## src/rtl/conv_seq_ctrl.sv

```systemverilog
// Conversion sequencer for the ADC/CIC/FIR chain: channel mask, settle with CIC
// clear, filter flush with output gating, and single-shot bursts with a done pulse.
module conv_seq_ctrl #(
    parameter int NUM_CH   = 4,
    parameter int SETTLE_W = 8,
    parameter int CNT_W    = 16
) (
    input  logic                clk,
    input  logic                rst_n,
    input  logic                conv_en_i,
    input  logic                mode_i,
    input  logic [NUM_CH-1:0]   ch_mask_i,
    input  logic [SETTLE_W-1:0] settle_cycles_i,
    input  logic [SETTLE_W-1:0] flush_cycles_i,
    input  logic [CNT_W-1:0]    burst_len_i,
    input  logic                sample_valid_i,
    output logic [NUM_CH-1:0]   adc_en_o,
    output logic                cic_en_o,
    output logic                cic_clr_o,
    output logic                fir_en_o,
    output logic                data_gate_o,
    output logic                busy_o,
    output logic                done_o,
    output logic [CNT_W-1:0]    sample_cnt_o
);

    typedef enum logic [2:0] {IDLE, SETTLE, FLUSH, RUN, DONE} state_e;

    state_e              state_q, state_d;
    logic [SETTLE_W-1:0] cnt_q, cnt_d;
    logic [SETTLE_W-1:0] flush_q, flush_d;
    logic [NUM_CH-1:0]   mask_q, mask_d;
    logic                mode_q, mode_d;
    logic [CNT_W-1:0]    blen_q, blen_d;
    logic [CNT_W-1:0]    sample_cnt_q, sample_cnt_d;
    logic [NUM_CH-1:0]   adc_en_q;
    logic                cic_en_q, cic_clr_q, fir_en_q, data_gate_q, busy_q, done_q;

    logic [CNT_W-1:0] blen_eff;
    logic [CNT_W-1:0] cnt_inc;
    logic             active_d;

    assign blen_eff = (blen_q == '0) ? CNT_W'(1) : blen_q;
    assign cnt_inc  = (&sample_cnt_q) ? sample_cnt_q : sample_cnt_q + CNT_W'(1);

    always_comb begin
        // NOTE: every variable gets a default before the case so no latch is inferred.
        state_d      = state_q;
        cnt_d        = cnt_q;
        flush_d      = flush_q;
        mask_d       = mask_q;
        mode_d       = mode_q;
        blen_d       = blen_q;
        sample_cnt_d = sample_cnt_q;
        unique case (state_q)
            IDLE: begin
                if (conv_en_i && (ch_mask_i != '0)) begin
                    mask_d       = ch_mask_i;
                    mode_d       = mode_i;
                    blen_d       = burst_len_i;
                    flush_d      = flush_cycles_i;
                    sample_cnt_d = '0;
                    cnt_d        = (settle_cycles_i == '0) ? '0 : settle_cycles_i - SETTLE_W'(1);
                    state_d      = SETTLE;
                end
            end
            SETTLE: begin
                if (!conv_en_i) begin
                    state_d = IDLE;
                end else if (cnt_q != '0) begin
                    cnt_d = cnt_q - SETTLE_W'(1);
                end else if (flush_q != '0) begin
                    cnt_d   = flush_q - SETTLE_W'(1);
                    state_d = FLUSH;
                end else begin
                    state_d = RUN;
                end
            end
            FLUSH: begin
                if (!conv_en_i)          state_d = IDLE;
                else if (cnt_q != '0)    cnt_d   = cnt_q - SETTLE_W'(1);
                else                     state_d = RUN;
            end
            RUN: begin
                if (sample_valid_i) sample_cnt_d = cnt_inc;
                // The final burst sample outranks a simultaneous conv_en drop.
                if (mode_q && sample_valid_i && (cnt_inc >= blen_eff)) state_d = DONE;
                else if (!conv_en_i)                                   state_d = IDLE;
            end
            DONE: begin
                if (!conv_en_i) state_d = IDLE;
            end
            default: state_d = IDLE;
        endcase
    end

    assign active_d = (state_d == SETTLE) || (state_d == FLUSH) || (state_d == RUN);

    // NOTE: sequential state uses non-blocking assignments only.
    always_ff @(posedge clk or negedge rst_n) begin
        if (!rst_n) begin
            state_q      <= IDLE;
            cnt_q        <= '0;
            flush_q      <= '0;
            mask_q       <= '0;
            mode_q       <= 1'b0;
            blen_q       <= '0;
            sample_cnt_q <= '0;
            adc_en_q     <= '0;
            cic_en_q     <= 1'b0;
            cic_clr_q    <= 1'b0;
            fir_en_q     <= 1'b0;
            data_gate_q  <= 1'b0;
            busy_q       <= 1'b0;
            done_q       <= 1'b0;
        end else begin
            state_q      <= state_d;
            cnt_q        <= cnt_d;
            flush_q      <= flush_d;
            mask_q       <= mask_d;
            mode_q       <= mode_d;
            blen_q       <= blen_d;
            sample_cnt_q <= sample_cnt_d;
            adc_en_q     <= active_d ? mask_d : '0;
            cic_clr_q    <= (state_d == SETTLE);
            cic_en_q     <= (state_d == FLUSH) || (state_d == RUN);
            fir_en_q     <= (state_d == FLUSH) || (state_d == RUN);
            data_gate_q  <= (state_d == RUN);
            busy_q       <= active_d;
            done_q       <= (state_q == RUN) && (state_d == DONE);
        end
    end

    assign adc_en_o     = adc_en_q;
    assign cic_en_o     = cic_en_q;
    assign cic_clr_o    = cic_clr_q;
    assign fir_en_o     = fir_en_q;
    assign data_gate_o  = data_gate_q;
    assign busy_o       = busy_q;
    assign done_o       = done_q;
    assign sample_cnt_o = sample_cnt_q;

endmodule
```

## config.mk

```make
export PLATFORM = ihp-sg13g2
export DESIGN_NAME = conv_seq_ctrl
export DESIGN_NICKNAME = d
export VERILOG_FILES = /design/src/rtl/conv_seq_ctrl.sv
export SDC_FILE = /design/constraint.sdc
export NUM_CORES = 1
export LEC_CHECK = 0
export BUFFER_PORTS_ARGS = -buffer_cell sg13g2_buf_2
export CORE_ASPECT_RATIO = 0.75
export CORE_MARGIN = 25
export CORE_UTILIZATION = 40
export DETAILED_ROUTE_END_ITERATION = 10
export GPL_TIMING_DRIVEN = 0
export PLACE_DENSITY_LB_ADDON = 0.25
export SLEW_MARGIN = 5
export SYNTH_ARGS = -nofsm -noshare
export SYNTH_HDL_FRONTEND = slang
export SYNTH_SLANG_ARGS = --single-unit
```

## constraint.sdc

```tcl
create_clock -name clk -period 2.1 [get_ports clk]
set_input_delay 0.42 -clock clk [delete_from_list [all_inputs] [get_ports clk]]
set_output_delay 0.42 -clock clk [all_outputs]
set_load 0.005 [all_outputs]
```

## ihp-sg13g2_excerpts/config.mk

```make
# Excerpt of ihp-sg13g2/config.mk
# The design's config.mk overrides what is set with ?=.
export DONT_USE_CELLS += \
sg13g2_lgcp_1 \
sg13g2_sighold \
sg13g2_slgcp_1 \
sg13g2_dfrbp_2
export IO_PLACER_V ?= Metal2
export IO_PLACER_H ?= Metal3
export MIN_ROUTING_LAYER    ?= Metal2
export MAX_ROUTING_LAYER    ?= Metal5
```

## ihp-sg13g2_excerpts/tech.lef

```lef
# Excerpt of ihp-sg13g2/lef/sg13g2_tech.lef
LAYER Metal1
  TYPE ROUTING ;
  DIRECTION HORIZONTAL ;
  PITCH 0.42 ;
  WIDTH 0.16 ;
END Metal1
LAYER Metal2
  TYPE ROUTING ;
  DIRECTION VERTICAL ;
  PITCH 0.48 ;
  WIDTH 0.20 ;
END Metal2
LAYER Metal3
  TYPE ROUTING ;
  DIRECTION HORIZONTAL ;
  PITCH 0.42 ;
  WIDTH 0.20 ;
END Metal3
LAYER Metal4
  TYPE ROUTING ;
  DIRECTION VERTICAL ;
  PITCH 0.48 ;
  WIDTH 0.20 ;
END Metal4
LAYER Metal5
  TYPE ROUTING ;
  DIRECTION HORIZONTAL ;
  PITCH 0.42 ;
  WIDTH 0.20 ;
END Metal5
# Excerpt of ihp-sg13g2/lef/sg13g2_stdcell.lef
SITE CoreSite
  CLASS CORE ;
  SIZE 0.48 BY 3.78 ;
END CoreSite
```

## ihp-sg13g2_excerpts/setRC.tcl

```tcl
# Excerpt of ihp-sg13g2/setRC.tcl
# Resistance in kohm and capacitance in pF, per um of wire. Final timing uses extracted values instead.
set_layer_rc -layer Metal2 -resistance 2.53519E-03 -capacitance 1.69121E-04
set_layer_rc -layer Metal3 -resistance 1.54329E-03 -capacitance 1.82832E-04
set_layer_rc -layer Metal4 -resistance 6.31424E-04 -capacitance 1.66454E-04
set_layer_rc -layer Metal5 -resistance 6.84051E-04 -capacitance 8.57431E-05
set_wire_rc -signal -resistance 2.07259E-03 -capacitance 1.73072E-04
set_wire_rc -clock -resistance 2.48603E-03 -capacitance 1.44812E-04
```

## ihp-sg13g2_excerpts/cells.lib

```liberty
/* Parts of the Liberty data used for synthesis and timing (excerpt, values as in the source).
   Cells: for some kinds of gate, the type with the most total area after synthesis (run 1). It also
   covers part of the worst setup path after layout (run 1). Delay tables are given for some arcs of
   that path, cut to the rows and columns near its slews and loads. Where several tables fit an
   arc's edges, the slowest sets its delay; tables that set no delay on this path are left out. The
   other tables are samples, cut to their first index points. Other cells, attributes and tables are
   omitted. */
/* ihp-sg13g2/lib/sg13g2_stdcell_typ_1p20V_25C.lib */
library (sg13g2_stdcell_typ_1p20V_25C) {
  delay_model : table_lookup;
  capacitive_load_unit (1,pf);
  leakage_power_unit : "1pW";
  time_unit : "1ns";
  voltage_unit : "1V";
  nom_temperature : 25;
  nom_voltage : 1.2;
  operating_conditions (sg13g2_stdcell_typ_1p20V_25C) {
    process : 1;
    temperature : 25;
    voltage : 1.2;
  }
  lu_table_template (TIMING_DELAY_7x7ds1) {
    variable_1 : input_net_transition;
    variable_2 : total_output_net_capacitance;
  }
  power_lut_template (passive_POWER_7x1ds1) {
    variable_1 : input_transition_time;
  }
  cell (sg13g2_a21oi_1) {
    area : 9.072;
    cell_leakage_power : 114.477;
    pin (Y) {
      direction : "output";
      function : "!((A1*A2)+B1)";
    }
    pin (A1) {
      direction : "input";
      capacitance : 0.00301392;
    }
    pin (A2) {
      direction : "input";
      capacitance : 0.00304949;
    }
    pin (B1) {
      direction : "input";
      capacitance : 0.00287829;
    }
  }
  cell (sg13g2_a21oi_2) {
    area : 14.5152;
    pin (Y) {
      direction : "output";
      function : "!((A1*A2)+B1)";
      timing () {
        related_pin : "A1";
        timing_sense : negative_unate;
        timing_type : combinational;
        cell_fall (TIMING_DELAY_7x7ds1) {
          index_1 ("0.174, 0.3294");
          index_2 ("0.001, 0.0468");
          values ( \
            "0.0806653, 0.212489", \
            "0.103948, 0.270867" \
          );
        }
      }
    }
    pin (A1) {
      direction : "input";
      capacitance : 0.00581304;
    }
    pin (A2) {
      direction : "input";
      capacitance : 0.00608028;
    }
    pin (B1) {
      direction : "input";
      capacitance : 0.00564011;
    }
  }
  cell (sg13g2_buf_4) {
    area : 14.5152;
    pin (X) {
      direction : "output";
      function : "A";
      timing () {
        related_pin : "A";
        timing_sense : positive_unate;
        timing_type : combinational;
        cell_fall (TIMING_DELAY_7x7ds1) {
          index_1 ("0.0186, 0.0966");
          index_2 ("0.001, 0.0936, 0.156");
          values ( \
            "0.0624446, 0.126646, 0.162059", \
            "0.0998451, 0.165055, 0.200625" \
          );
        }
      }
    }
    pin (A) {
      direction : "input";
      capacitance : 0.00370215;
    }
  }
  cell (sg13g2_dfrbpq_1) {
    area : 48.9888;
    cell_leakage_power : 510.516;
    pin (Q) {
      direction : "output";
      function : "IQ";
      timing () {
        related_pin : "CLK";
        timing_sense : non_unate;
        timing_type : rising_edge;
        cell_rise (TIMING_DELAY_7x7ds1) {
          index_1 ("0.0186, 0.0966, 0.174");
          index_2 ("0.001, 0.0234, 0.039");
          values ( \
            "0.156312, 0.221556, 0.264872", \
            "0.193883, 0.259702, 0.303134", \
            "0.219552, 0.28525, 0.328671" \
          );
        }
      }
    }
    pin (CLK) {
      direction : "input";
      capacitance : 0.00276968;
      internal_power () {
        rise_power (passive_POWER_7x1ds1) {
          index_1 ("0.0186, 0.0966");
          values ( \
            "0.0110468, 0.0106605" \
          );
        }
      }
    }
    pin (D) {
      direction : "input";
      capacitance : 0.00141962;
    }
    pin (RESET_B) {
      direction : "input";
      capacitance : 0.00508666;
    }
    ff (IQ,IQN) {
      clear : "RESET_B'";
      clocked_on : "CLK";
      next_state : "D";
    }
  }
  cell (sg13g2_mux2_1) {
    area : 18.144;
    cell_leakage_power : 246.339;
    pin (X) {
      direction : "output";
      function : "(!S*A0)+(S*A1)";
    }
    pin (A0) {
      direction : "input";
      capacitance : 0.00278055;
    }
    pin (A1) {
      direction : "input";
      capacitance : 0.00288461;
    }
    pin (S) {
      direction : "input";
      capacitance : 0.00505031;
    }
  }
  cell (sg13g2_nand2_1) {
    area : 7.2576;
    cell_leakage_power : 81.2456;
    pin (Y) {
      direction : "output";
      function : "!(A*B)";
    }
    pin (A) {
      direction : "input";
      capacitance : 0.00288593;
    }
    pin (B) {
      direction : "input";
      capacitance : 0.00297812;
    }
  }
  cell (sg13g2_nand3_1) {
    area : 9.072;
    pin (Y) {
      direction : "output";
      function : "!(A*B*C)";
      timing () {
        related_pin : "C";
        timing_sense : negative_unate;
        timing_type : combinational;
        cell_fall (TIMING_DELAY_7x7ds1) {
          index_1 ("0.0966, 0.174");
          index_2 ("0.001, 0.0234, 0.039");
          values ( \
            "0.0828929, 0.223763, 0.317191", \
            "0.099889, 0.250183, 0.344842" \
          );
        }
      }
    }
    pin (A) {
      direction : "input";
      capacitance : 0.00287977;
    }
    pin (B) {
      direction : "input";
      capacitance : 0.00300949;
    }
    pin (C) {
      direction : "input";
      capacitance : 0.00297917;
    }
  }
  cell (sg13g2_nor4_2) {
    area : 21.7728;
    pin (Y) {
      direction : "output";
      function : "!(A+B+C+D)";
      timing () {
        related_pin : "B";
        timing_sense : negative_unate;
        timing_type : combinational;
        cell_rise (TIMING_DELAY_7x7ds1) {
          index_1 ("0.0186, 0.0966");
          index_2 ("0.001, 0.0468");
          values ( \
            "0.106402, 0.381209", \
            "0.131772, 0.407908" \
          );
        }
      }
    }
    pin (A) {
      direction : "input";
      capacitance : 0.00575888;
    }
    pin (B) {
      direction : "input";
      capacitance : 0.00571716;
    }
    pin (C) {
      direction : "input";
      capacitance : 0.00567206;
    }
    pin (D) {
      direction : "input";
      capacitance : 0.00553397;
    }
  }
  cell (sg13g2_o21ai_1) {
    area : 9.072;
    cell_leakage_power : 126.64;
    pin (Y) {
      direction : "output";
      function : "!((A1+A2)*B1)";
      timing () {
        related_pin : "B1";
        timing_sense : negative_unate;
        timing_type : combinational;
        when : "(!A1 * A2)";
        cell_fall (TIMING_DELAY_7x7ds1) {
          index_1 ("0.0186, 0.0966, 0.174, 0.3294");
          index_2 ("0.001, 0.0234");
          values ( \
            "0.0305325, 0.125421", \
            "0.0513187, 0.164905", \
            "0.0623565, 0.198658", \
            "0.0764785, 0.250706" \
          );
        }
      }
    }
    pin (A1) {
      direction : "input";
      capacitance : 0.00337155;
    }
    pin (A2) {
      direction : "input";
      capacitance : 0.0033406;
    }
    pin (B1) {
      direction : "input";
      capacitance : 0.00320963;
    }
  }
  cell (sg13g2_xnor2_1) {
    area : 14.5152;
    pin (Y) {
      direction : "output";
      function : "!(A^B)";
      timing () {
        related_pin : "B";
        timing_sense : non_unate;
        timing_type : combinational;
        cell_rise (TIMING_DELAY_7x7ds1) {
          index_1 ("0.0186, 0.0966");
          index_2 ("0.001, 0.0234");
          values ( \
            "0.04714, 0.18021", \
            "0.0754391, 0.216223" \
          );
        }
      }
    }
    pin (A) {
      direction : "input";
      capacitance : 0.00562179;
    }
    pin (B) {
      direction : "input";
      capacitance : 0.00508831;
    }
  }
}
```

Cells and area after synthesis (run 1), for the excerpt's cell types
{"cell_type": "dfrbpq_1", "n": 64, "total_area_um2": 3135.3}
{"cell_type": "mux2_1", "n": 27, "total_area_um2": 489.9}
{"cell_type": "o21ai_1", "n": 48, "total_area_um2": 435.5}
{"cell_type": "a21oi_1", "n": 32, "total_area_um2": 290.3}
{"cell_type": "nand2_1", "n": 36, "total_area_um2": 261.3}
{"cell_type": "nor4_2", "n": 6, "total_area_um2": 130.6}
{"cell_type": "xnor2_1", "n": 7, "total_area_um2": 101.6}
{"cell_type": "nand3_1", "n": 9, "total_area_um2": 81.6}
{"cell_type": "buf_4", "n": 2, "total_area_um2": 29.0}
{"cell_type": "a21oi_2", "n": 1, "total_area_um2": 14.5}
{"cell_type": "types not in the excerpt (23)", "n": 248, "total_area_um2": 2469.1}
{"cell_type": "all cells", "n": 480, "total_area_um2": 7438.8}

Cell delays on the worst setup path of the routed design (run 1)
Loads are pin plus wire capacitance. Wire resistance can move a delay away from a plain table lookup.
{"block": "layout_path_start", "path_type": "register to register", "launch_clock_arrival_ns": 0.2898}
{"cell_type": "dfrbpq_1", "arc": "CLK -> Q", "edge_in_out": "rise -> rise", "wire_delay_in_ns": 0.0000, "in_slew_ns": 0.0270, "fanout": 3, "output_load_pF": 0.0189, "cell_delay_ns": 0.2124, "t_out_ns": 0.5021}
{"cell_type": "buf_8", "arc": "A -> X", "edge_in_out": "rise -> rise", "wire_delay_in_ns": 0.0002, "in_slew_ns": 0.0842, "fanout": 3, "output_load_pF": 0.0088, "cell_delay_ns": 0.0907, "t_out_ns": 0.5930}
{"cell_type": "buf_1", "arc": "A -> X", "edge_in_out": "rise -> rise", "wire_delay_in_ns": 0.0000, "in_slew_ns": 0.0212, "fanout": 8, "output_load_pF": 0.0351, "cell_delay_ns": 0.1489, "t_out_ns": 0.7420}
{"cell_type": "nand3_1", "arc": "C -> Y", "edge_in_out": "rise -> fall", "wire_delay_in_ns": 0.0002, "in_slew_ns": 0.1482, "fanout": 1, "output_load_pF": 0.0050, "cell_delay_ns": 0.1205, "t_out_ns": 0.8627}
{"cell_type": "buf_4", "arc": "A -> X", "edge_in_out": "fall -> fall", "wire_delay_in_ns": 0.0000, "in_slew_ns": 0.0728, "fanout": 8, "output_load_pF": 0.0470, "cell_delay_ns": 0.1200, "t_out_ns": 0.9827}
{"cell_type": "nor4_2", "arc": "B -> Y", "edge_in_out": "fall -> rise", "wire_delay_in_ns": 0.0014, "in_slew_ns": 0.0504, "fanout": 1, "output_load_pF": 0.0033, "cell_delay_ns": 0.1306, "t_out_ns": 1.1147}
{"cell_type": "buf_2", "arc": "A -> X", "edge_in_out": "rise -> rise", "wire_delay_in_ns": 0.0000, "in_slew_ns": 0.0947, "fanout": 6, "output_load_pF": 0.0287, "cell_delay_ns": 0.1354, "t_out_ns": 1.2501}
{"cell_type": "xnor2_1", "arc": "B -> Y", "edge_in_out": "rise -> rise", "wire_delay_in_ns": 0.0003, "in_slew_ns": 0.0691, "fanout": 3, "output_load_pF": 0.0123, "cell_delay_ns": 0.1351, "t_out_ns": 1.3855}
{"cell_type": "nor3_1", "arc": "C -> Y", "edge_in_out": "rise -> fall", "wire_delay_in_ns": 0.0001, "in_slew_ns": 0.1307, "fanout": 1, "output_load_pF": 0.0063, "cell_delay_ns": 0.0723, "t_out_ns": 1.4578}
{"cell_type": "nor4_2", "arc": "B -> Y", "edge_in_out": "fall -> rise", "wire_delay_in_ns": 0.0000, "in_slew_ns": 0.0565, "fanout": 1, "output_load_pF": 0.0070, "cell_delay_ns": 0.1546, "t_out_ns": 1.6124}
{"cell_type": "o21ai_1", "arc": "B1 -> Y", "edge_in_out": "rise -> fall", "wire_delay_in_ns": 0.0001, "in_slew_ns": 0.1270, "fanout": 1, "output_load_pF": 0.0042, "cell_delay_ns": 0.0729, "t_out_ns": 1.6854}
{"cell_type": "o21ai_1", "arc": "A1 -> Y", "edge_in_out": "fall -> rise", "wire_delay_in_ns": 0.0000, "in_slew_ns": 0.0538, "fanout": 3, "output_load_pF": 0.0161, "cell_delay_ns": 0.1866, "t_out_ns": 1.8720}
{"cell_type": "a21oi_2", "arc": "A1 -> Y", "edge_in_out": "rise -> fall", "wire_delay_in_ns": 0.0002, "in_slew_ns": 0.1900, "fanout": 5, "output_load_pF": 0.0324, "cell_delay_ns": 0.1751, "t_out_ns": 2.0473}
{"cell_type": "nor2_1", "arc": "B -> Y", "edge_in_out": "fall -> rise", "wire_delay_in_ns": 0.0013, "in_slew_ns": 0.1362, "fanout": 1, "output_load_pF": 0.0043, "cell_delay_ns": 0.0876, "t_out_ns": 2.1362}
{"block": "layout_path_end", "arrival_ns": 2.1363, "t_required_ns": 2.2602, "slack_ns": 0.1240}

==> results.py, run 1 <==
metrics = {
    "run_status": {
        "status": "finished, violations left",
        "failed_checks": "fanout limit",
    },
    "final_layout": {
        "layout-drive-gt1-share_pct": 20.1,
        "fin_nets": 641,
        "area.growth.synth_to_final_pct": 22.2,
        "diodes": 0,
        "fillCellCount": 1051,
        "seq_area_mm2": 0.00314,
        "area_taken_by_multi_input_logic_gates_mm2": 0.00375,
    },
    "global_routing": {
        "metal3_resource_use_gr_pct": 12.7,
        "grt_overflow": 0,
        "grt_busiest_layer": "Metal2",
        "grt_util_all_layers_pct": 6.99,
        "global_routing_usage_on_metal2_pct": 15.2,
        "antenna_found_initial": 0,
        "grt_pass1_wl_mm": 27.2,
        "vias_in_the_first_global_route": 4046,
        "grt_start_max_net_pins": 17,
        "grt.metal4_usage_pct": 0.239,
    },
    "placement": {
        "globalplace.congestion": 0.506,
        "dp_hpwl_mm": 14.0,
        "pre_cts_ws_ns": -0.312,
        "port-buffer-count": 66,
    },
    "sta": {
        "min_period_over_period_pct": 94.1,
        "maxSlewHeadroom_pct": 87.2,
        "final.setup_skew_ns": 0.00409,
        "min_period_ns": 1.98,
        "final.setup.worst_slack_ns": 0.124,
        "fanout_violations": 1,
        "timing.final.hold_violations": 0,
        "final_number_of_max_transition_violations": 0,
        "maxClockFrequency_ghz": 0.506,
        "rsz0062_at_grt": "yes",
        "finalSetupViolations": 0,
        "timing_worst_slew_pin_value_ns": 0.320,
    },
    "clocking": {
        "numClockSinks": 64,
        "source_to_sink_clock_delay_at_the_later_pin_of_the_worst_skew_pair_ns": 0.29,
        "cts.path.max_buffers": 2,
        "tritoncts": "done",
        "cts.clk_slew.worst_paths_ns": 0.03,
        "cts_htree_levels": 4,
        "numCtsBuffers": 17,
        "cts_root_buffer": "buf_8",
    },
    "floorplanning": {
        "total_die_area_mm2": 0.0349,
        "io_pins": 67,
        "floorplan.initialDensity_pct": 41.8,
        "std_cell_rows": 30,
        "chipHeight_um": 168,
        "num_tap_cells": 0,
        "fp.coreArea_mm2": 0.0178,
        "die_w_um": 207,
    },
    "critical_path": {
        "cp_data_required_time_ns": 2.26,
        "cp-start-kind": "register",
        "timing.critical_path.max_delay_family": "simple AND/OR/NAND/NOR gates",
        "cp_num_buf_inv": 4,
        "cpPeakStageDelay_ns": 0.21,
        "timing.critical_path.arrival_ns": 2.14,
        "worstSetupPathType": "register to register",
        "crit_path_max_fanout": 8,
        "slowest_stage": "dfrbpq_1",
        "timing.critical_path.to_type": "register",
        "cp_cell_sequence": "buf_8 -> buf_1 -> nand3_1 -> buf_4 -> nor4_2 -> buf_2 -> xnor2_1 -> nor3_1 -> nor4_2 -> o21ai_1 -> o21ai_1 -> a21oi_2 -> nor2_1",
    },
    "route": {
        "vias_per_cell": 6.47,
        "postRouteAntennaNets": 0,
        "detail_route.wl_per_cell_um": 29.8,
        "detail_route.wirelength_mm": 17.8,
        "drc_errors": 0,
        "drt-initial-drc-count": 300,
        "firstDrtPassIters": 5,
        "via_count": 3867,
    },
    "power": {
        "report.power.total_w": 0.00461,
        "p_leak_nw": 602,
        "peakVddDrop_mv": 4.75,
        "power_density_mw_per_mm2": 508,
    },
    "synth": {
        "synthesis.yosys.warnings": 1,
        "postSynthCellCount": 480,
        "ys_seq_area_share_pct": 42.1,
        "netlist_area_mm2": 0.00744,
        "syn-mean-instance-area_um2": 15.5,
        "distinct_cell_type_count_of_the_synthesized_netlist": 33,
        "synth-main-ff-cell": "dfrbpq_1",
        "synth.ff_latch_count": 64,
        "synthesized_net_count": 521,
    },
    "worst_hold_path": {
        "hold_class": "input pin to register",
    },
    "flow_run": {
        "cap_violations": 0,
    },
}
==> report_power, final <==
| part | internal, W | switching [W] | total, W |
|---|---|---|---|
| combinational | 0.000413 | 0.000441 | 0.000854 |
| sequential | 0.00203 | 0.000155 | 0.00218 |
| clock | 0.00114 | 0.000441 | 0.00158 |
| total | 0.00358 | 0.00104 | 0.00461 |
==> cell families after synthesis <==
logic type                count (synthesis)  share of synthesized area, %
AOI/OAI and AO/OA                       108                          14.7
DFF                                      64                          42.1
and+or+nand+nor                         206                          25.7
muxes                                    27                          6.59
xor gates and xnor gates                 16                          3.12
buffers and inverters                    59                          7.78
==> placed cells by master (no fill, tap or decap), types with 9 or more instances in the layout <==
cell	netlist	routed
nand2b_1	19	19
dfrbpq_1	64	64
o21ai_1	48	48
xor2_1	9	9
nor3_1	25	25
mux2_1	27	27
nand3_1	9	9
buf_2	6	77
nor2_1	36	36
a21oi_1	32	32
nor2b_1	23	22
buf_16	0	16
nand4_1	10	10
nand2_1	36	34
inv_1	21	21
buf_1	20	49
buf_8	10	12
a221oi_1	13	13
and2_1	15	15
==> cell usage after synthesis, drive strengths merged, types with 13 or more instances <==
| library cell | number | area (um^2) |
|---|---|---|
| and2 | 15 | 136 |
| o21ai | 48 | 435 |
| a221oi | 13 | 189 |
| inv | 21 | 114 |
| nand2b | 19 | 172 |
| a21oi | 33 | 305 |
| nand2 | 37 | 272 |
| nor4 | 14 | 218 |
| dfrbpq | 64 | 3140 |
| nor2b | 24 | 221 |
| nor2 | 36 | 261 |
| mux2 | 27 | 490 |
| buf | 38 | 464 |
| nor3 | 25 | 227 |
==> final timing paths <==
path | depth (start not counted) | endpoint | start | slack, ns
setup / recovery | 13 | adc_en_o[0]$_DFF_PN0_ | sample_cnt_o[2]$_DFFE_PN0P_ | 0.12
hold reg to reg | 2 | cnt_q[4]$_DFFE_PN0P_ | cnt_q[4]$_DFFE_PN0P_ | 0.30
max in group asynchronous | 4 | sample_cnt_o[4]$_DFFE_PN0P_ | rst_n | 1.00
setup reg to reg | 13 | adc_en_o[0]$_DFF_PN0_ | sample_cnt_o[2]$_DFFE_PN0P_ | 0.12
min in group asynchronous | 2 | blen_q[7]$_DFFE_PN0P_ | rst_n | 0.52
hold / removal | 3 | blen_q[10]$_DFFE_PN0P_ | burst_len_i[10] | 0.29
==> per-layer routing <==
metal / share of wire [%] / vias to the layer above / wire, um
Metal5: 0 / - / 0
Metal4: 3.3 / 0 / 594
Metal3: 50 / 113 / 8950
Metal2: 46 / 1781 / 8280
Metal1: - / 1973 / -
==> flip-flops by register name, summed over array words and instances, names as in the netlist <==
signal	flops
state_q	3
cnt_q	8
cic_clr_o	1
blen_q	16
data_gate_o	1
done_o	1
mode_q	1
busy_o	1
adc_en_o	4
mask_q	4
sample_cnt_o	16
flush_q	8
==> layout make-up <==
| type | count | area share (%) |
|---|---|---|
| multi-input combinational | 357 | 41.2 |
| sequential | 64 | 34.5 |
| timing repair buffer | 102 | 9.74 |
| clock buffer | 17 | 8.25 |
| buffer | 37 | 5.03 |
| inverter | 21 | 1.26 |
==> per-stage QoR <==
stage               hold slack [ns]  utilization, %  instances  TNS (ns)  instance area, um^2
floorplan                     0.270               -        480         0                 7440
global placement              0.293            45.2        546    -0.101                 8040
detailed placement            0.296            46.1        570     -1.90                 8210
CTS                           0.274            50.5        589         0                 8990
global route                  0.273            51.1        598   -0.0134                 9090
finish                        0.291            51.1        598         0                 9090
==> worst reg2reg max path, stage by stage, from the launching register on <==
cell	delay [ns]
dfrbpq_1	0.21
buf_8	0.09
buf_1	0.15
nand3_1	0.12
buf_4	0.12
nor4_2	0.13
buf_2	0.14
xnor2_1	0.14
nor3_1	0.07
nor4_2	0.15
o21ai_1	0.07
o21ai_1	0.19
a21oi_2	0.18
nor2_1	0.09
==> what timing repair did <==
| item | 4_1_cts | 5_1_grt |
|---|---|---|
| gates resized for setup | 1 | 6 |
| pin swaps | 0 | 9 |
| setup buffers | 2 | 10 |
| setup endpoints to repair | 11 | 19 |
| hold buffers | 0 | 0 |
Note: power is estimated with default switching activity, not from simulation.
==> run 2, diff against run 1 <==
- CORE_UTILIZATION: 40 -> 50
==> results.py, run 2 (synthesis results as in run 1) <==
metrics = {
    "sta": {
        "fanout_violations": 1,
        "final.setup_skew_ns": 0.00786,
        "maxSlewHeadroom_pct": 86.9,
        "timing.final.hold_violations": 0,
        "final_number_of_max_transition_violations": 0,
        "final.setup.worst_slack_ns": 0.101,
        "setup_total_negative_slack_ns": 0,
        "min_period_ns": 2.00,
        "finalSetupViolations": 0,
        "timing_worst_slew_pin_value_ns": 0.328,
        "min_period_over_period_pct": 95.2,
        "maxClockFrequency_ghz": 0.500,
    },
    "clocking": {
        "cts_htree_levels": 4,
        "cts.path.max_buffers": 2,
        "source_to_sink_clock_delay_at_the_later_pin_of_the_worst_skew_pair_ns": 0.29,
        "cts_root_buffer": "buf_8",
        "tritoncts": "done",
        "cts.clk_slew.worst_paths_ns": 0.03,
        "numCtsBuffers": 17,
        "post_cts_hold_buffer_count": 0,
        "numClockSinks": 64,
    },
    "placement": {
        "dp_hpwl_mm": 13.6,
        "globalplace.congestion": 0.515,
        "post-place-cells": 570,
        "placedInstanceArea_mm2": 0.00821,
        "port-buffer-count": 66,
        "pre_cts_ws_ns": -0.277,
    },
    "critical_path": {
        "critical_path.endpoint": "adc_en_o[2]$_DFF_PN0_",
        "r2r-end": "adc_en_o[2]$_DFF_PN0_",
        "timing.critical_path.to_type": "register",
        "worstSetupPathType": "register to register",
        "slowest_stage": "nor4_2",
        "cpPeakStageDelay_ns": 0.23,
        "crit_path_depth": 13,
        "cp_num_buf_inv": 4,
        "cp_cell_sequence": "buf_8 -> buf_4 -> nand4_1 -> buf_2 -> nor4_2 -> buf_2 -> a21o_1 -> a21oi_1 -> o21ai_1 -> a22oi_1 -> o21ai_1 -> a21oi_2 -> nor2_1",
        "crit_path_max_fanout": 8,
        "reg2reg_setup_slack_ns": 0.10,
        "timing.critical_path.max_delay_family": "compound AO/OA/AOI/OAI gates",
        "timing.critical_path.arrival_ns": 2.16,
        "reg2regPathDepth": 13,
        "worst_setup_path_startpoint": "sample_cnt_o[6]$_DFFE_PN0P_",
        "regToRegStartpoint": "sample_cnt_o[6]$_DFFE_PN0P_",
        "cp-start-kind": "register",
        "cp_data_required_time_ns": 2.26,
    },
    "power": {
        "peakVddDrop_mv": 9.03,
        "power_density_mw_per_mm2": 504,
        "p_leak_nw": 395,
    },
    "route": {
        "detail_route.wirelength_mm": 17.4,
        "firstDrtPassIters": 5,
        "vias_per_cell": 6.64,
        "metal3WireLength_mm": 8.74,
        "postRouteAntennaNets": 0,
        "detail_route.wl_per_cell_um": 28.9,
        "route.top_layer_used": "Metal5",
        "drc_errors": 0,
        "drt-initial-drc-count": 395,
        "via_count": 4001,
        "wl_metal4_um": 678,
        "wl_metal2_mm": 7.96,
    },
    "flow_run": {
        "cap_violations": 0,
    },
    "final_layout": {
        "diodes": 0,
        "fillCellCount": 695,
        "post_layout_nonfiller_instances": 603,
        "fin_nets": 646,
        "postLayoutCellArea_mm2": 0.00917,
        "layout-drive-gt1-share_pct": 21.4,
        "postLayoutCoreUtil_pct": 64.1,
        "layout.cells.most_common_list": "buf_2 (78), dfrbpq_1 (62), buf_1 (51)",
        "layout_commonest_cell": "buf_2",
        "area.growth.synth_to_final_pct": 23.2,
    },
    "global_routing": {
        "grt_util_all_layers_pct": 7.99,
        "grt_overflow": 0,
        "grt_pass1_wl_mm": 26.9,
        "grt_start_max_net_pins": 17,
        "vias_in_the_first_global_route": 4024,
        "antenna_found_initial": 0,
    },
    "run_status": {
        "status": "finished, violations left",
        "failed_checks": "fanout limit",
    },
    "floorplanning": {
        "chipHeight_um": 156,
        "floorplan.initialDensity_pct": 52.0,
        "num_tap_cells": 0,
        "die_w_um": 191,
        "std_cell_rows": 27,
        "fp.coreArea_mm2": 0.0143,
        "total_die_area_mm2": 0.0297,
        "io_pins": 67,
    },
    "worst_hold_path": {
        "hold_class": "input pin to register",
    },
}
-- run 2: cell count changes in the layout (fill, tap and decap cells not counted), moves of 2 or more --
cell      before  now
buf_1         49   51
buf_4          2    4
dfrbpq_1      64   62
dfrbpq_2       0    2
nor3_1        25   23
nor3_2         0    2
-- run 2: cell type report --
class                           instances  area, um^2  area share, %
Buffer                                 37         457           4.99
Clock buffer                           17         749           8.17
Inverter                               21         114           1.25
Multi-Input combinational cell        357        3770           41.1
Sequential cell                        64        3140           34.2
Timing Repair Buffer                  107         938           10.2
-- run 2: per-stage QoR --
stage / power, W / hold slack (ns)
CTS: 0.00461 / 0.279
finish: 0.00462 / 0.290
detailed placement: 0.00301 / 0.306
floorplan: 0.00274 / 0.270
global route: 0.00482 / 0.273
global placement: 0.00295 / 0.295
-- run 2: how the worst min path moves through the flow --
stage                             to  cells after the start  slack [ns]                  from
6_report       blen_q[5]$_DFFE_PN0P_                      3        0.29        burst_len_i[5]
2_1_floorplan   cnt_q[4]$_DFFE_PN0P_                      2        0.27  cnt_q[4]$_DFFE_PN0P_
3_3_place_gp    cnt_q[4]$_DFFE_PN0P_                      2        0.29  cnt_q[4]$_DFFE_PN0P_
5_1_grt        blen_q[5]$_DFFE_PN0P_                      3        0.27        burst_len_i[5]
3_5_place_dp    cnt_q[3]$_DFFE_PN0P_                      2        0.31  cnt_q[3]$_DFFE_PN0P_
4_1_cts        blen_q[5]$_DFFE_PN0P_                      3        0.28        burst_len_i[5]
-- run 2: worst reg2reg max path, delay by kind of cell (launching register included) --
kind            cells  stage delay, ns
flops               1            0.19
compound gates      6            0.78
simple gates        3            0.43
buf+inv             4            0.47
-- run 2: report_power, final --
group | internal, W | switching, W | total, W
combinational | 0.000414 | 0.000443 | 0.000858
clock | 0.00114 | 0.000444 | 0.00158
sequential | 0.00203 | 0.000155 | 0.00218
total | 0.00358 | 0.00104 | 0.00462
-- run 2: timing repair --
| action | CTS | global route |
|---|---|---|
| endpoints found under the setup margin | 13 | 19 |
| endpoints found under the hold margin | 0 | 0 |
| gates resized for setup | 1 | 16 |
| pin swaps | 1 | 11 |
| setup buffers | 1 | 16 |
-- run 2: per-layer routing --
layer	track usage, %	vias to the layer above
Metal1	-	1973
Metal2	18.1	1847
Metal3	14.2	170
Metal4	0.121	11
Metal5	0	-
==> run 3, diff against run 2 <==
- ABC_CLOCK_PERIOD_IN_PS: default -> 2100
- CORE_ASPECT_RATIO: 0.75 -> 1.5
==> results.py, run 3 (synthesis results as in run 1) <==
metrics = {
    "run_status": {
        "status": "finished, violations left",
        "failed_checks": "fanout limit",
    },
    "route": {
        "detail_route.wl_per_cell_um": 28.4,
        "postRouteAntennaNets": 0,
        "metal3WireLength_mm": 6.54,
        "wl_metal4_mm": 1.46,
        "vias_per_cell": 6.67,
        "firstDrtPassIters": 5,
        "via_count": 4008,
        "drc_errors": 0,
        "wl_metal2_mm": 9.04,
        "detail_route.wirelength_mm": 17.1,
        "drt-initial-drc-count": 393,
    },
    "power": {
        "report.power.total_w": 0.00459,
        "p_leak_nw": 408,
        "peakVddDrop_mv": 5.90,
        "power_density_mw_per_mm2": 505,
    },
    "final_layout": {
        "seq_area_mm2": 0.00314,
        "postLayoutCellArea_mm2": 0.00909,
        "fin_nets": 644,
        "area.growth.synth_to_final_pct": 22.2,
        "area_taken_by_multi_input_logic_gates_mm2": 0.00374,
        "diodes": 0,
        "postLayoutCoreUtil_pct": 62.4,
        "layout-drive-gt1-share_pct": 20.0,
        "layout_commonest_cell": "buf_2",
        "fillCellCount": 755,
        "layout.cells.most_common_list": "buf_2 (79), dfrbpq_1 (64), buf_1 (51)",
    },
    "floorplanning": {
        "chipHeight_um": 199,
        "die_w_um": 150,
        "io_pins": 67,
        "num_tap_cells": 0,
        "total_die_area_mm2": 0.0298,
        "floorplan.initialDensity_pct": 51.0,
        "std_cell_rows": 39,
        "fp.coreArea_mm2": 0.0146,
    },
    "sta": {
        "maxClockFrequency_ghz": 0.506,
        "fanout_violations": 1,
        "final_number_of_max_transition_violations": 0,
        "timing_worst_slew_pin_value_ns": 0.297,
        "min_period_ns": 1.98,
        "finalSetupViolations": 0,
        "setup_total_negative_slack_ns": 0,
        "maxSlewHeadroom_pct": 88.2,
        "final.setup_skew_ns": 0.00851,
        "min_period_over_period_pct": 94.1,
        "timing.final.hold_violations": 0,
    },
    "clocking": {
        "tritoncts": "done",
        "source_to_sink_clock_delay_at_the_later_pin_of_the_worst_skew_pair_ns": 0.29,
        "numClockSinks": 64,
        "cts.path.max_buffers": 2,
        "cts_htree_levels": 4,
        "cts_root_buffer": "buf_8",
        "numCtsBuffers": 17,
        "cts.clk_slew.worst_paths_ns": 0.03,
    },
    "global_routing": {
        "grt_pass1_wl_mm": 25.6,
        "grt_overflow": 0,
        "grt_util_all_layers_pct": 7.90,
        "vias_in_the_first_global_route": 3744,
        "grt_start_max_net_pins": 17,
        "antenna_found_initial": 0,
    },
    "worst_hold_path": {
        "hold_path_end": "blen_q[10]$_DFFE_PN0P_",
        "hold_class": "input pin to register",
        "hold_path_depth": 3,
        "min-delay-start": "burst_len_i[10]",
    },
    "critical_path": {
        "reg2regPathDepth": 13,
        "cp_data_required_time_ns": 2.27,
        "regToRegStartpoint": "sample_cnt_o[0]$_DFFE_PN0P_",
        "crit_path_max_fanout": 8,
        "worstSetupPathType": "register to register",
        "reg2reg_setup_slack_ns": 0.12,
        "r2r-end": "adc_en_o[0]$_DFF_PN0_",
        "timing.critical_path.arrival_ns": 2.15,
        "cp-start-kind": "register",
        "timing.critical_path.to_type": "register",
    },
    "placement": {
        "dp_hpwl_mm": 13.4,
        "globalplace.congestion": 0.526,
        "port-buffer-count": 66,
        "placedInstanceArea_mm2": 0.00822,
    },
    "flow_run": {
        "cap_violations": 0,
    },
}
[run 3: cell count changes in the layout (fill, tap and decap cells not counted)]
cell      change
buf_2         +1
dfrbpq_1      +2
nand2_2       -1
nor3_1        +2
buf_8         -1
dfrbpq_2      -2
nor2b_1       +1
nand2_1       +1
nor2_1        +1
buf_4         -2
nor3_2        -2
nor2_2        -1
nor2b_2       -1
[run 3: what timing repair did]
item	in CTS	in global routing
resized for setup	1	5
cloned	0	0
endpoints found under the setup margin	14	14
pin swaps	0	6
hold buffers	0	0
setup buffers	2	12
[run 3: cell type report]
cell class              instances  share of cell area, %
repair buffers                105                   9.84
multi-input cells             357                   41.2
clock buffers                  17                   8.24
plain buffers                  37                   5.03
flip-flops and latches         64                   34.5
inverters                      21                   1.26
[run 3: how the worst max path moves through the flow]
stage	slack, ns	startpoint	endpoint	cells after the start
finish	0.12	sample_cnt_o[0]$_DFFE_PN0P_	adc_en_o[0]$_DFF_PN0_	13
CTS	0.002	sample_cnt_o[3]$_DFFE_PN0P_	adc_en_o[0]$_DFF_PN0_	11
global route	-0.02	sample_cnt_o[6]$_DFFE_PN0P_	adc_en_o[0]$_DFF_PN0_	14
detailed placement	-0.25	conv_en_i	cnt_q[7]$_DFFE_PN0P_	11
global placement	-0.002	conv_en_i	cnt_q[7]$_DFFE_PN0P_	10
floorplan	0.42	conv_en_i	cnt_q[0]$_DFFE_PN0P_	9
[run 3: report_power, final]
part	switching, W	total (W)	internal (W)
Clock	0.000426	0.00156	0.00114
Sequential	0.000151	0.00218	0.00203
Combinational	0.000441	0.000853	0.000412
[run 3: routing by layer]
layer	track usage [%]	part of all wire [%]	up-vias
Metal3	10.3	38	188
Metal4	0.588	8.6	4
Metal5	0	0.041	-
Metal1	-	-	1977
Metal2	22.2	53	1839
[run 3: worst max-delay path, stage by stage (launching register included)]
cell      delay, ns
dfrbpq_1       0.20
buf_8          0.08
buf_1          0.15
nand4_1        0.13
buf_2          0.15
nor4_2         0.18
nand2_1        0.12
a221oi_1       0.20
nand3_1        0.12
o21ai_1        0.13
o21ai_1        0.09
buf_2          0.10
a21oi_2        0.13
nor2_1         0.06
[run 3: stage by stage]
step	cells	hold slack, ns	worst slack (ns)
6_report	601	0.292	0.123
4_1_cts	590	0.286	0.00224
2_1_floorplan	480	0.270	0.423
3_5_place_dp	571	0.285	-0.246
5_1_grt	601	0.289	-0.0203
3_3_place_gp	546	0.281	-0.00155
